<file path="src/rtl/varint_pkg.sv">
// rtl/varint_pkg.sv - shared constants and state encoding for the varint encoder
package varint_pkg;

   typedef enum logic [1:0] {
      ST_IDLE    = 2'd0,
      ST_WAIT_HI = 2'd1,
      ST_EMIT    = 2'd2
   } state_t;

   localparam int VARINT_GRP_W       = 7;
   localparam int VARINT_MAX_BYTES32 = 5;
   localparam int VARINT_MAX_BYTES64 = 10;
   localparam int CONT_BIT           = 7;

endpackage

</file>
<file path="src/rtl/varint_encoder.sv">
// rtl/varint_encoder.sv - drains the varint FIFO set and emits protobuf base-128 varint bytes
module varint_encoder
   import varint_pkg::*;
#(
   parameter int DATA_W  = 32,
   parameter int INDEX_W = 10
) (
   input  logic               clk,
   input  logic               reset,
   input  logic               clr,
   input  logic               vi_empty,
   input  logic [DATA_W-1:0]  vi_data,
   input  logic [INDEX_W-1:0] vi_index,
   input  logic               vi_size64,
   output logic               vi_pop,
   output logic               out_valid,
   input  logic               out_ready,
   output logic [7:0]         out_byte,
   output logic [INDEX_W-1:0] out_index,
   output logic               out_last,
   output logic               busy,
   output logic               size_err
);

   localparam int SR_W = 2 * DATA_W;

   state_t               state_q, state_d;
   logic [SR_W-1:0]      sr_q, sr_d;
   logic [INDEX_W-1:0]   idx_q, idx_d;
   logic                 err_q, err_d;
   logic                 pop_c;
   logic                 more;
   logic                 emit;
   logic [7:0]           byte_c;

   assign more = |sr_q[SR_W-1:VARINT_GRP_W];
   assign emit = (state_q == ST_EMIT);

   always_comb begin
      state_d = state_q;
      sr_d    = sr_q;
      idx_d   = idx_q;
      err_d   = err_q;
      pop_c   = 1'b0;
      case (state_q)
         ST_IDLE: begin
            if (!vi_empty) begin
               pop_c   = 1'b1;
               sr_d    = {{DATA_W{1'b0}}, vi_data};
               idx_d   = vi_index;
               state_d = vi_size64 ? ST_WAIT_HI : ST_EMIT;
            end
         end
         ST_WAIT_HI: begin
            // A missing size64 flag is flagged but the word is still taken as the high half.
            if (!vi_empty) begin
               pop_c                   = 1'b1;
               sr_d[SR_W-1:DATA_W]     = vi_data;
               if (!vi_size64) err_d   = 1'b1;
               state_d                 = ST_EMIT;
            end
         end
         ST_EMIT: begin
            if (out_ready) begin
               sr_d = sr_q >> VARINT_GRP_W;
               if (!more) state_d = ST_IDLE;
            end
         end
         default: state_d = ST_IDLE;
      endcase
      if (clr) begin
         state_d = ST_IDLE;
         sr_d    = '0;
         idx_d   = '0;
         err_d   = 1'b0;
         pop_c   = 1'b0;
      end
   end

   always_ff @(posedge clk or negedge reset) begin
      if (!reset) begin
         state_q <= ST_IDLE;
         sr_q    <= '0;
         idx_q   <= '0;
         err_q   <= 1'b0;
      end else begin
         state_q <= state_d;
         sr_q    <= sr_d;
         idx_q   <= idx_d;
         err_q   <= err_d;
      end
   end

   always_comb begin
      byte_c           = {1'b0, sr_q[VARINT_GRP_W-1:0]};
      byte_c[CONT_BIT] = more;
   end

   // Reset gates the pop so the FIFOs are never drained while the encoder is held.
   assign vi_pop    = pop_c & reset;
   assign out_valid = emit;
   assign out_byte  = emit ? byte_c : 8'h00;
   assign out_index = emit ? idx_q : '0;
   assign out_last  = emit & ~more;
   assign busy      = (state_q != ST_IDLE);
   assign size_err  = err_q;

endmodule

</file>
<file path="config.mk">
export PLATFORM = asap7
export DESIGN_NAME = varint_encoder
export DESIGN_NICKNAME = d
export VERILOG_FILES = /design/src/rtl/varint_pkg.sv /design/src/rtl/varint_encoder.sv
export SDC_FILE = /design/constraint.sdc
export NUM_CORES = 1
export LEC_CHECK = 0
export ABC_AREA = 1
export BUFFER_PORTS_ARGS = -buffer_cell BUFx3_ASAP7_75t_R
export CORE_MARGIN = 0.5
export CORE_UTILIZATION = 27
export CORNER = TC
export CTS_BUF_LIST = BUFx2_ASAP7_75t_R
export CTS_CLUSTER_DIAMETER = 15
export DETAILED_ROUTE_END_ITERATION = 16
export PLACE_DENSITY_LB_ADDON = 0.25
export SETUP_SLACK_MARGIN = 5.0
export SLEW_MARGIN = 20
export SYNTH_ARGS = -nofsm -noshare
export SYNTH_HDL_FRONTEND = slang
export SYNTH_SLANG_ARGS = --single-unit
export TNS_END_PERCENT = 30
</file>
<file path="constraint.sdc">
# times in ps, capacitances in fF
create_clock -name clk -period 284 [get_ports clk]
set_input_delay 56.8 -clock clk [delete_from_list [all_inputs] [get_ports clk]]
set_output_delay 56.8 -clock clk [all_outputs]
set_load 1 [all_outputs]
</file>
# Word-level counts from Yosys, hierarchy flattened
# Cells that the tools add are included.
# Widths: inputs -> output; s select.
# classes
n_eq_ne	8
bitwise	3
n_reduce_logical	13
n_mux	25
# op_table
op	n
$mux 64	3
$pmux 32 s3	1
$pmux 32 s2	1
$reduce_or 57->1	1
$mux 10	4
$mux 32	1
$mux 2	6
$ne 3x3->1 const B	4
$mux 8	1
$reduce_and 4->1	2
$mux 1	7
$pmux 2 s3	1
$reduce_and 3->1	2
$reduce_bool 2->1	3
$ne 2x2->1 const B	2
$reduce_bool 4->1	1
$reduce_bool 3->1	1
$and 1x1->1	2
$eq 2x1->1 const B	1
$eq 2x2->1 const B	1
$logic_not 2->1	1
$reduce_and 2->1	1
$reduce_or 2->1	1
$not 1->1	1
# totals
word_cells	54
output_inout_bits	23
in_bits	48
regBits	77

# Depth between registers and ports, before layout
# Gate-level depths: netlist of run 1.
# logic_depth
ltp_word	5
mapped_depth	11
mapped_depth_nobuf	8

# Worst setup path before layout of run 1
# Ideal clock, no wire load.
# synth_path
kind	register to register
from	register state_q[1]
to	register sr_q[0]
path_stages_with_launch	11
setup_ps	23.9
period_less_slack_ps	323.7
required_ps	260.1
path_slack_ps	-39.7
t_arrival_ps	299.8
path_buffers	3
path_cell_list	DFFASRHQNx1 > INVx2 > NOR2x1 > NAND2x1 > OA21x2 > BUFx6f > INVx3 > AO21x1 > BUFx6f > BUFx6f > OAI21x1
# synth_via
elab_chain_cells	3
elab_cells_between_ends	8
cone_classes	3 x eq/ne; 2 x mux; 3 x reduce/logical
# synth_rtl
element	line	text
start, declared	varint_encoder.sv:27	state_t state_q, state_d;
start signal, assigned	varint_encoder.sv:87	state_q <= state_d;
$eq 2x2->1 or $logic_not 2->1 (tied branches)	varint_encoder.sv:45	case (state_q)
$ne 3x3->1 (no line) (tied with other cells)	--	
$reduce_and 3->1 (no line) or $mux 64 (tied branches)	--	
end signal, assigned	varint_encoder.sv:88	sr_q <= sr_d;
end, declared	varint_encoder.sv:28	logic [SR_W-1:0] sr_q, sr_d;
# Several ways; a longest one is shown, not always the timed one.
# A chain may end at the register's enable or synchronous reset.

# Final worst setup path of run 1
# layout_path
from	register sr_q[35]
to	output out_last
# layout_via
elab_chain_cells	3
# layout_rtl
element	line	text
$reduce_or 57->1	varint_encoder.sv:36	assign more = |sr_q[SR_W-1:VARINT_GRP_W];
$not 1->1	varint_encoder.sv:104	assign out_last = emit & ~more;
$and 1x1->1	varint_encoder.sv:104	
end, declared	varint_encoder.sv:20	output logic out_last,
# No other way between the ends.

==> impl_results.md, run 1 <==
* Pleak at 71.1 nW
* Fin. Hold Viols at 0
* Final hold slack at 9.84 ps
* Cell area power density at 20600 mW/mm²
* Hpwl dp at 1.35 mm
* Unique masters post-synth at 25
* Worst-path clk slew at approximately 44 ps
* First-pass GRT wire length at roughly 2.8 mm
* Final Non-Filler Cells at 879
* CP Class: register to output pin
* Most common cell after layout, fill and taps aside: BUFx3
* Die Wd at 17.3 µm
* Tightest Pin Transition at 167 ps
* Startpoint types: register
* Diode count at 0
* Netlist Area Pre-Place at between 70 and 80 µm²
* Crit share post-route at 1.19
* CP max stage cell: DFFASRHQNx1
* Sequential area share after synthesis at 0.409
* Total vias in the final route at 5630
* Clock latency on the worst-skew pair at 69 ps
* P&R area growth vs syn at 29.6%
* Most frequent cells in the layout: BUFx3 (113), NAND2x1 (90), INVx1 (83)
* CTS tree: built
* Starting density of the core at 0.272
* Synth warnings at 1
* H-tree levels at 3
* GRT M3 Usage at 0.157
* Synth Instances at around 550
* CP peak stage delay at between 60 and 70 ps
* Final Core Density at 0.352
* GRT Max-Usage Layer: M2
* Number of global-route vias before repair at 5083
* #FFs+latches synth at 77
* Die height at between 15 and 20 µm
* Final Setup Violations at 65
* Failing checks: setup timing
* Largest net degree at the start of global routing at roughly 80
* Gr usage total at 0.0769
* Mean area per synthesized cell at 0.131 µm²
* First DRT Iteration DRCs at 170
* DR pass1 iterations at 5
* ANT nets after route at 0
* Cell family with most CP delay: simple AND/OR/NAND/NOR gates
* M4 Use GR at 0.0142
* Dpl cells at 823
* Pins Over Slew Limit at 0
* Layout net count at roughly 800
* Final wirelength at 1.89 mm
* Routing usage on M2 at 0.188
* Top Ports at 71
* CTS Buf Count at 9
* Clock skew at 7.17 ps
* Cell row count at 60
* Vias per std cell at 6.41
* CORE AREA at approximately 260 µm²
* Routability congestion estimate at 0.544
* Outcome: finished with violations
* F_max at a little under 3000 MHz
* DRC errors left at 0
* GR Overflow Total at 0
* Worst vdd ir at 4440 µV
* Port Buffers at 70
* CP most frequent cell: AND4x1
* Final Worst Setup Slack at -55.2 ps
* CTS Sinks at 77
* RSZ-0062 raised after global routing: true
* Critical Path RT at 227 ps
* Clock buffer depth at 2
* Total of max-cap violations at 0
* Critical Path Sink Type: output pin
* Layout cell share with drive strength beyond 1 at 0.307
* Largest fanout on the critical path at 3
* CP Buf/Inv Count at 1
* Die Area at 298 µm²
* Flop-to-flop setup slack at -25 ps
* Worst relative slew slack at 0.479
* Routed length per placed instance at 2.15 µm
* Min-Delay Path Class: input port to register
* Critical Path AT at around 280 ps
* Cell breakdown of the critical path: NAND2x1 -> NOR2x1 -> AND4x1 -> AND2x2 -> AND4x1 -> BUFx3
* Root Buffer: BUFx2
* Post-layout min period at between 300 and 400 ps
final cells by class:
| class | instances | area (µm²) |
|---|---|---|
| clock buffers | 10 | 0.729 |
| clock inverters | 6 | 0.467 |
| fillers | 1365 | 170 |
| inverters | 87 | 3.94 |
| multi-input cells | 347 | 35.2 |
| flip-flops and latches | 77 | 29.2 |
| well taps | 120 | 3.50 |
| tie cells | 77 | 3.37 |
| repair buffers | 155 | 16.1 |
per-stage QoR:
step | power [mW] | TNS, ps | cell area [µm²] | setup WS [ps]
CTS | 1.85 | -876 | 90.5 | -59.2
finish | 1.91 | -1024 | 92.5 | -55.2
global placement | 1.57 | -11.6 | 85.7 | -2.66
floorplan | 1.34 | -1991 | 74.8 | -36.6
global route | 1.99 | -1733 | 92.5 | -71.6
detailed placement | 1.57 | -17.1 | 85.7 | -3.58
repair_timing:
action                                 CTS  global route
resized for setup                       29            23
setup endpoints to repair               77            87
pin swaps                               23            18
hold buffers                            10             1
setup buffers                           19             4
endpoints found under the hold margin   10             2
cloned                                   5             2
cell usage after synthesis, drive strengths merged:
master | instances | area (µm²)
NAND2 | 103 | 9.54
BUF | 33 | 3.37
AND2 | 8 | 0.700
NOR2 | 26 | 2.33
AO22 | 10 | 1.31
OAI21 | 35 | 4.08
AO21 | 8 | 0.700
AND3 | 46 | 4.02
INV | 87 | 3.88
AO32 | 26 | 3.03
NAND3 | 3 | 0.481
AND4 | 12 | 1.22
AOI21 | 27 | 3.15
OR3 | 8 | 0.700
TIEHI | 1 | 0.0437
OA21 | 34 | 3.47
NOR3 | 1 | 0.160
DFFASRHQN | 77 | 29.2
sequential cells by signal, indices dropped and copies added (netlist names):
name      flops
sr_q         64
idx_q        10
state_q       2
size_err      1
cell families after synthesis:
kind of cell / Yosys count / share of synthesized area
compound gates: 140 / 0.221
other cells: 1 / 0.000613
flops: 77 / 0.409
simple gates: 207 / 0.268
buf+inv: 120 / 0.102
per-layer routing:
| metal | wire (µm) | up-vias | share of wire |
|---|---|---|---|
| M1 | - | 2142 | - |
| M2 | 753 | 3145 | 0.40 |
| M3 | 980 | 288 | 0.52 |
| M4 | 121 | 55 | 0.064 |
| M5 | 39 | 0 | 0.021 |
| M6 | 0 | 0 | 0 |
| M7 | 0 | - | 0 |
path summary, 6_finish.rpt:
check | start | endpoint | cells after the start
worst min register to register | sr_q[5] | sr_q[5] | 3
max in group asynchronous | reset | sr_q[19] | 3
min in group asynchronous | reset | sr_q[12] | 3
worst max register to register | state_q[1] | sr_q[20] | 10
worst max-delay path | sr_q[35] | out_last | 6
worst min-delay path | vi_size64 | state_q[1] | 4
power breakdown:
group	switching, mW	internal [mW]	total, mW
combinational	0.659	0.557	1.22
clock	0.122	0.0442	0.167
sequential	0.0847	0.441	0.526
total	0.866	1.04	1.91
tightest hold or removal path, delay by kind of cell:
family	cells	cell delay [ps]
buffers and inverters	2	24
AO/OA/AOI/OAI	2	22
Power figures use the tool's default switching activity.
==> inputs of run 2 (changes only) <==
- CORE_UTILIZATION: 27 -> 54
==> run 2 against run 1 <==
  * Register-to-register slack got worse by 7 ps
  * The run still ends with setup timing unresolved
  * Combinational power is 3% lower
  * Setup slack better by 5.6 ps
  * Sequential power hardly changed
  * Critical path depth stayed put
  * First-iteration DRC count is 5.9% lower
  * Global-route usage is 5.4 points higher
  * Cell area down 1.8%
  * Largest power group unchanged
  * Critical path type unchanged
  * Die area down 48%
  * Flip-flop and latch count stayed put
  * Power shrank 2.4%
==> impl_results.md, run 2 (synthesis gave the netlist of run 1 again) <==
* Outcome: finished with violations
* Failing checks: setup timing
* Starting density of the core at 0.550
* Total negative slack at -1987 ps
* Worst relative slew slack at 0.518
* CP Class: register to output pin
* Placement Cell Area at 84.8 µm²
* Total power at between 1.5 and 2 mW
* CTS Buf Count at 9
* Final Core Density at 0.699
* Max reg flops at 64
* CTS Sinks at 77
* Largest Register: sr_q
* Final Non-Filler Cells at 837
* Layout net count at 796
* FF-to-FF path depth at 9
* Vias per std cell at roughly 7
* CP max stage cell: DFFASRHQNx1
* Worst vdd ir at ~6700 µV
* Critical Path RT at 227 ps
* Min-Delay Path Class: input port to asynchronous set/reset pin
* Gr usage total at 0.131
* First-pass GRT wire length at 2.50 mm
* Area of the multi-input gates at 35.6 µm²
* Clock buffer depth at 2
* Die Wd at 12.5 µm
* Worst-path clk slew at around 39 ps
* CP Buf/Inv Count at 1
* Cell family with most CP delay: simple AND/OR/NAND/NOR gates
* Die Area at 156 µm²
* Cell area power density at 20500 mW/mm²
* Largest fanout on the critical path at 3
* Pins Over Slew Limit at 0
* CTS tree: built
* Fin area at 90.8 µm²
* F_max at 3000 MHz
* Clock skew at 5.96 ps
* Post-layout min period at 334 ps
* Port Buffers at 70
* Largest net degree at the start of global routing at 78
* Critical Path Sink Type: output pin
* Dpl cells at between 700 and 800
* Cell breakdown of the critical path: NAND2x1 -> NOR2x1 -> AND4x1 -> AND2x2 -> AND4x1 -> BUFx3
* Tightest Pin Transition at 154 ps
* Diode count at 0
* First DRT Iteration DRCs at 160
* Root Buffer: BUFx2
* Cell row count at between 40 and 50
* WP depth at 6
* Most common cell after layout, fill and taps aside: BUFx3
* Critical Path AT at 277 ps
* Wire length on M2 at 553 µm
* Startpoint types: register
* Layout cell share with drive strength beyond 1 at 0.309
* Routability congestion estimate at 0.578
* DRC errors left at 0
* P&R area growth vs syn at 27.2%
* Final wirelength at 1.68 mm
* Final Worst Setup Slack at -49.5 ps
* Most frequent cells in the layout: BUFx3 (118), INVx1 (84), NAND2x1 (83)
* Number of global-route vias before repair at 5174
* Die height at 12.5 µm
* Crit share post-route at 1.17
* Top Ports at 71
* CP peak stage delay at ~69 ps
* Clock latency on the worst-skew pair at 67 ps
* Hpwl dp at ~1.2 mm
* CORE AREA at 130 µm²
* RSZ-0062 raised after global routing: true
* Dpl ws at -6.77 ps
* H-tree levels at 3
* M4 WL at 194 µm
* CP most frequent cell: AND4x1
* Largest regs: sr_q (64), idx_q (10), state_q (2)
* Total vias in the final route at 5695
* Total of max-cap violations at 0
* Pleak at 70.3 nW
* Fin. Hold Viols at 0
* Final hold slack at a little under 9 ps
* GR Overflow Total at 0
* Register area at roughly 30 µm²
* DR pass1 iterations at 4
* Final Setup Violations at 86
* Routed M3 length at 876 µm
* Fill cells at 685
* Routed length per placed instance at 2.01 µm
* ANT nets after route at 0
## run 2: area by class of cell
cell class	instances	area share
Clock buffer	9	0.00723
Clock inverter	7	0.00466
Inverter	87	0.0430
Multi-Input combinational cell	347	0.392
Sequential cell	77	0.321
Tap cell	84	0.0270
Tie cell	77	0.0371
Timing Repair Buffer	149	0.167
## run 2: routing by layer
metal | global-route usage | up-vias | share of wire
M1 | - | 2130 | -
M2 | 0.314 | 3020 | 0.33
M3 | 0.271 | 471 | 0.52
M4 | 0.0218 | 74 | 0.12
M5 | 0.0342 | 0 | 0.033
M6 | 0 | 0 | 0
M7 | 0 | - | 0
## run 2: power breakdown
part	total, mW	switching (mW)	internal (mW)
combinational	1.18	0.655	0.528
clock	0.152	0.113	0.0386
sequential	0.528	0.0865	0.441
## run 2: worst paths after layout
path | slack, ps | startpoint | endpoint
max in group asynchronous | 219 | reset | idx_q[5]
setup reg to reg | -32 | state_q[1] | sr_q[4]
min in group clk | 16 | vi_data[30] | sr_q[62]
hold reg to reg | 66 | size_err | size_err
setup / recovery | -50 | sr_q[46] | out_last
hold / removal | 9 | reset | sr_q[46]
## run 2: timing repair
action,in CTS,in global routing
endpoints found under the hold margin,10,0
endpoints found under the setup margin,65,84
pin swaps,12,11
hold buffers,10,0
resized for setup,14,18
setup buffers,11,7
gates cloned,2,4
## run 2: worst register-to-register path, stage by stage, from the launching register on
cell and delay [ps]:
DFFASRHQNx1 78, BUFx3 31, INVx4 13, NOR2x2 14, NAND2x1 19, OA21x2 34
INVx3 10, AO21x2 38, BUFx6f 32, OAI21x1 27
==> inputs of run 3 (changes only) <==
- TNS_END_PERCENT: 30 -> unset
==> run 3 against run 2 <==
  * The flow still finishes with violations (setup timing)
  * Critical path depth grew 1
  * Utilization is 4.0 points higher
  * Maximum frequency increased by 0.71%
  * Combinational power increased by 14%
  * Critical path type unchanged
  * Sequential power is 0.8% higher
  * Register-to-register slack got worse by 13 ps
  * Setup slack gained 2.3 ps
  * Cell count up 3.3%
==> impl_results.md, run 3 (synthesis gave the netlist of run 1 again) <==
* Outcome: finished with violations
* Failing checks: setup timing
* Die Area at approximately 160 µm²
* Hpwl dp at 1.20 mm
* Final Worst Setup Slack at -47.2 ps
* Gr usage total at 0.143
* Die height at 12.5 µm
* Crit share post-route at 1.17
* Layout cell share with drive strength beyond 1 at 0.356
* FF-to-FF path depth at 9
* Final Core Density at 0.739
* Total of max-cap violations at 0
* ANT nets after route at 0
* Fill cells at 627
* Placement Cell Area at 84.8 µm²
* Routed M3 length at 952 µm
* RSZ-0062 raised after global routing: true
* Critical Path Sink Type: output pin
* Fin. Hold Viols at 0
* Layout net count at between 800 and 900
* Clock latency on the worst-skew pair at 66 ps
* Dpl ws at -7.36 ps
* Largest regs: sr_q (64), idx_q (10), state_q (2)
* Tightest Pin Transition at 182 ps
* Flop pwr share at 0.262
* F_max at 3020 MHz
* DRC errors left at 0
* Final wirelength at around 1.8 mm
* Most frequent cells in the layout: BUFx3 (123), INVx1 (83), DFFASRHQNx1 (77), TIEHIx1 (77), NAND2x1 (67)
* Root Buffer: BUFx2
* Clock power share at 0.076
* P&R area growth vs syn at 34.4%
* CTS tree: built
* Vias per std cell at approximately 7
* Worst relative slew slack at 0.433
* Clock skew at 6.59 ps
* Pleak at 78.9 nW
* Startpoint types: register
* Worst-path clk slew at 40 ps
* Wire length on M2 at 566 µm
* CTS Buf Count at 9
* Critical Path AT at 274 ps
* First DRT Iteration DRCs at 115
* Total negative slack at -2847 ps
* Port Buffers at 70
* Number of global-route vias before repair at 5480
* First-pass GRT wire length at 2.70 mm
* Cell row count at 42
* Max reg flops at 64
* Top Ports at 71
* Net Sw Frac at 0.448
* Largest fanout on the critical path at 3
* CP Class: register to output pin
* Routability congestion estimate at between 0.5 and 0.6
* Diode count at 0
* Comb power frac at 0.662
* CTS Sinks at between 70 and 80
* Min-Delay Path Class: input port to asynchronous set/reset pin
* Routed length per placed instance at 2.06 µm
* Fin area at 96.0 µm²
* Largest Register: sr_q
* Total vias in the final route at roughly 6.0k
* P_int at roughly 1.1 mW
* GR Overflow Total at 0
* Worst vdd ir at 6730 µV
* Final Setup Violations at 87
* Cell area power density at roughly 21000 mW/mm²
* Clock buffer depth at 2
* Net Sw Power at 0.909 mW
* H-tree levels at 3
* Post-layout min period at 331 ps
* Final hold slack at 10.3 ps
* Pins Over Slew Limit at 0
* M4 WL at 220 µm
* Die Wd at 12.5 µm
* Largest net degree at the start of global routing at 56
* DR pass1 iterations at 4
* Most common cell after layout, fill and taps aside: BUFx3
* CORE AREA at 130 µm²
* Critical Path RT at 227 ps
* Starting density of the core at 0.550
[run 3: changes by cell type in the layout (fill, tap and decap cells not counted)]
cell	before	now
BUFx4	0	1
BUFx12f	2	9
INVx1	84	83
BUFx2	19	20
BUFx3	118	123
BUFx10	1	0
BUFx16f	3	1
BUFx4f	1	0
BUFx6f	13	32
NAND2x2	20	36
NAND2x1	83	67
[run 3: power by group through the flow]
stage	combinational [mW]	clock (mW)	sequential [mW]
2_1_floorplan	0.801	0	0.552
3_3_place_gp	0.999	0	0.545
3_5_place_dp	1.01	0	0.550
4_1_cts	1.26	0.153	0.530
5_1_grt	1.39	0.162	0.538
6_report	1.34	0.155	0.532
[run 3: through the flow]
step / std cells / power, mW
3_5_place_dp: 787 / 1.56
6_report: 865 / 2.03
5_1_grt: 865 / 2.09
2_1_floorplan: 621 / 1.35
3_3_place_gp: 787 / 1.54
4_1_cts: 848 / 1.95
[run 3: worst paths after layout]
kind | slack [ps] | from | end
worst max-delay path | -47 | sr_q[9] | out_byte[7]
worst min-delay path | 10 | reset | sr_q[61]
worst max register to register | -45 | state_q[1] | sr_q[14]
worst min register to register | 66 | size_err | size_err
max in group asynchronous | 202 | reset | sr_q[19]
min in group clk | 14 | vi_size64 | state_q[1]
[run 3: final cells by class]
| class | count | area [µm²] | share of cell area |
|---|---|---|---|
| Clock buffer | 10 | 0.729 | 0.00760 |
| Clock inverter | 6 | 0.365 | 0.00380 |
| Inverter | 87 | 3.92 | 0.0409 |
| Multi-Input combinational cell | 347 | 36.6 | 0.381 |
| Sequential cell | 77 | 29.2 | 0.304 |
| Tap cell | 84 | 2.45 | 0.0255 |
| Tie cell | 77 | 3.37 | 0.0351 |
| Timing Repair Buffer | 177 | 19.4 | 0.202 |
[run 3: critical path, stage by stage (launching register included)]
cell and delay, ps:
DFFASRHQNx1 79, NAND2x1 24, NOR2x1 19, NAND2x1 16, NOR2x1 13, NAND2x1 15, OA21x2 25, BUFx3 17
[run 3: timing repair]
item | in CTS | in global routing
resized for setup | 65 | 41
endpoints found under the setup margin | 79 | 87
setup buffers | 30 | 10
gates cloned | 14 | 3
hold endpoints to repair | 1 | 9
pin swaps | 23 | 38
hold buffers | 1 | 9
[run 3: metal layers]
layer  up-vias  part of all wire  track usage
M1        2186                 -            -
M2        3261              0.32        0.328
M5           0             0.026       0.0342
M4          72              0.12       0.0252
M7           -                 0            0
M6           0                 0            0
M3         457              0.53        0.308
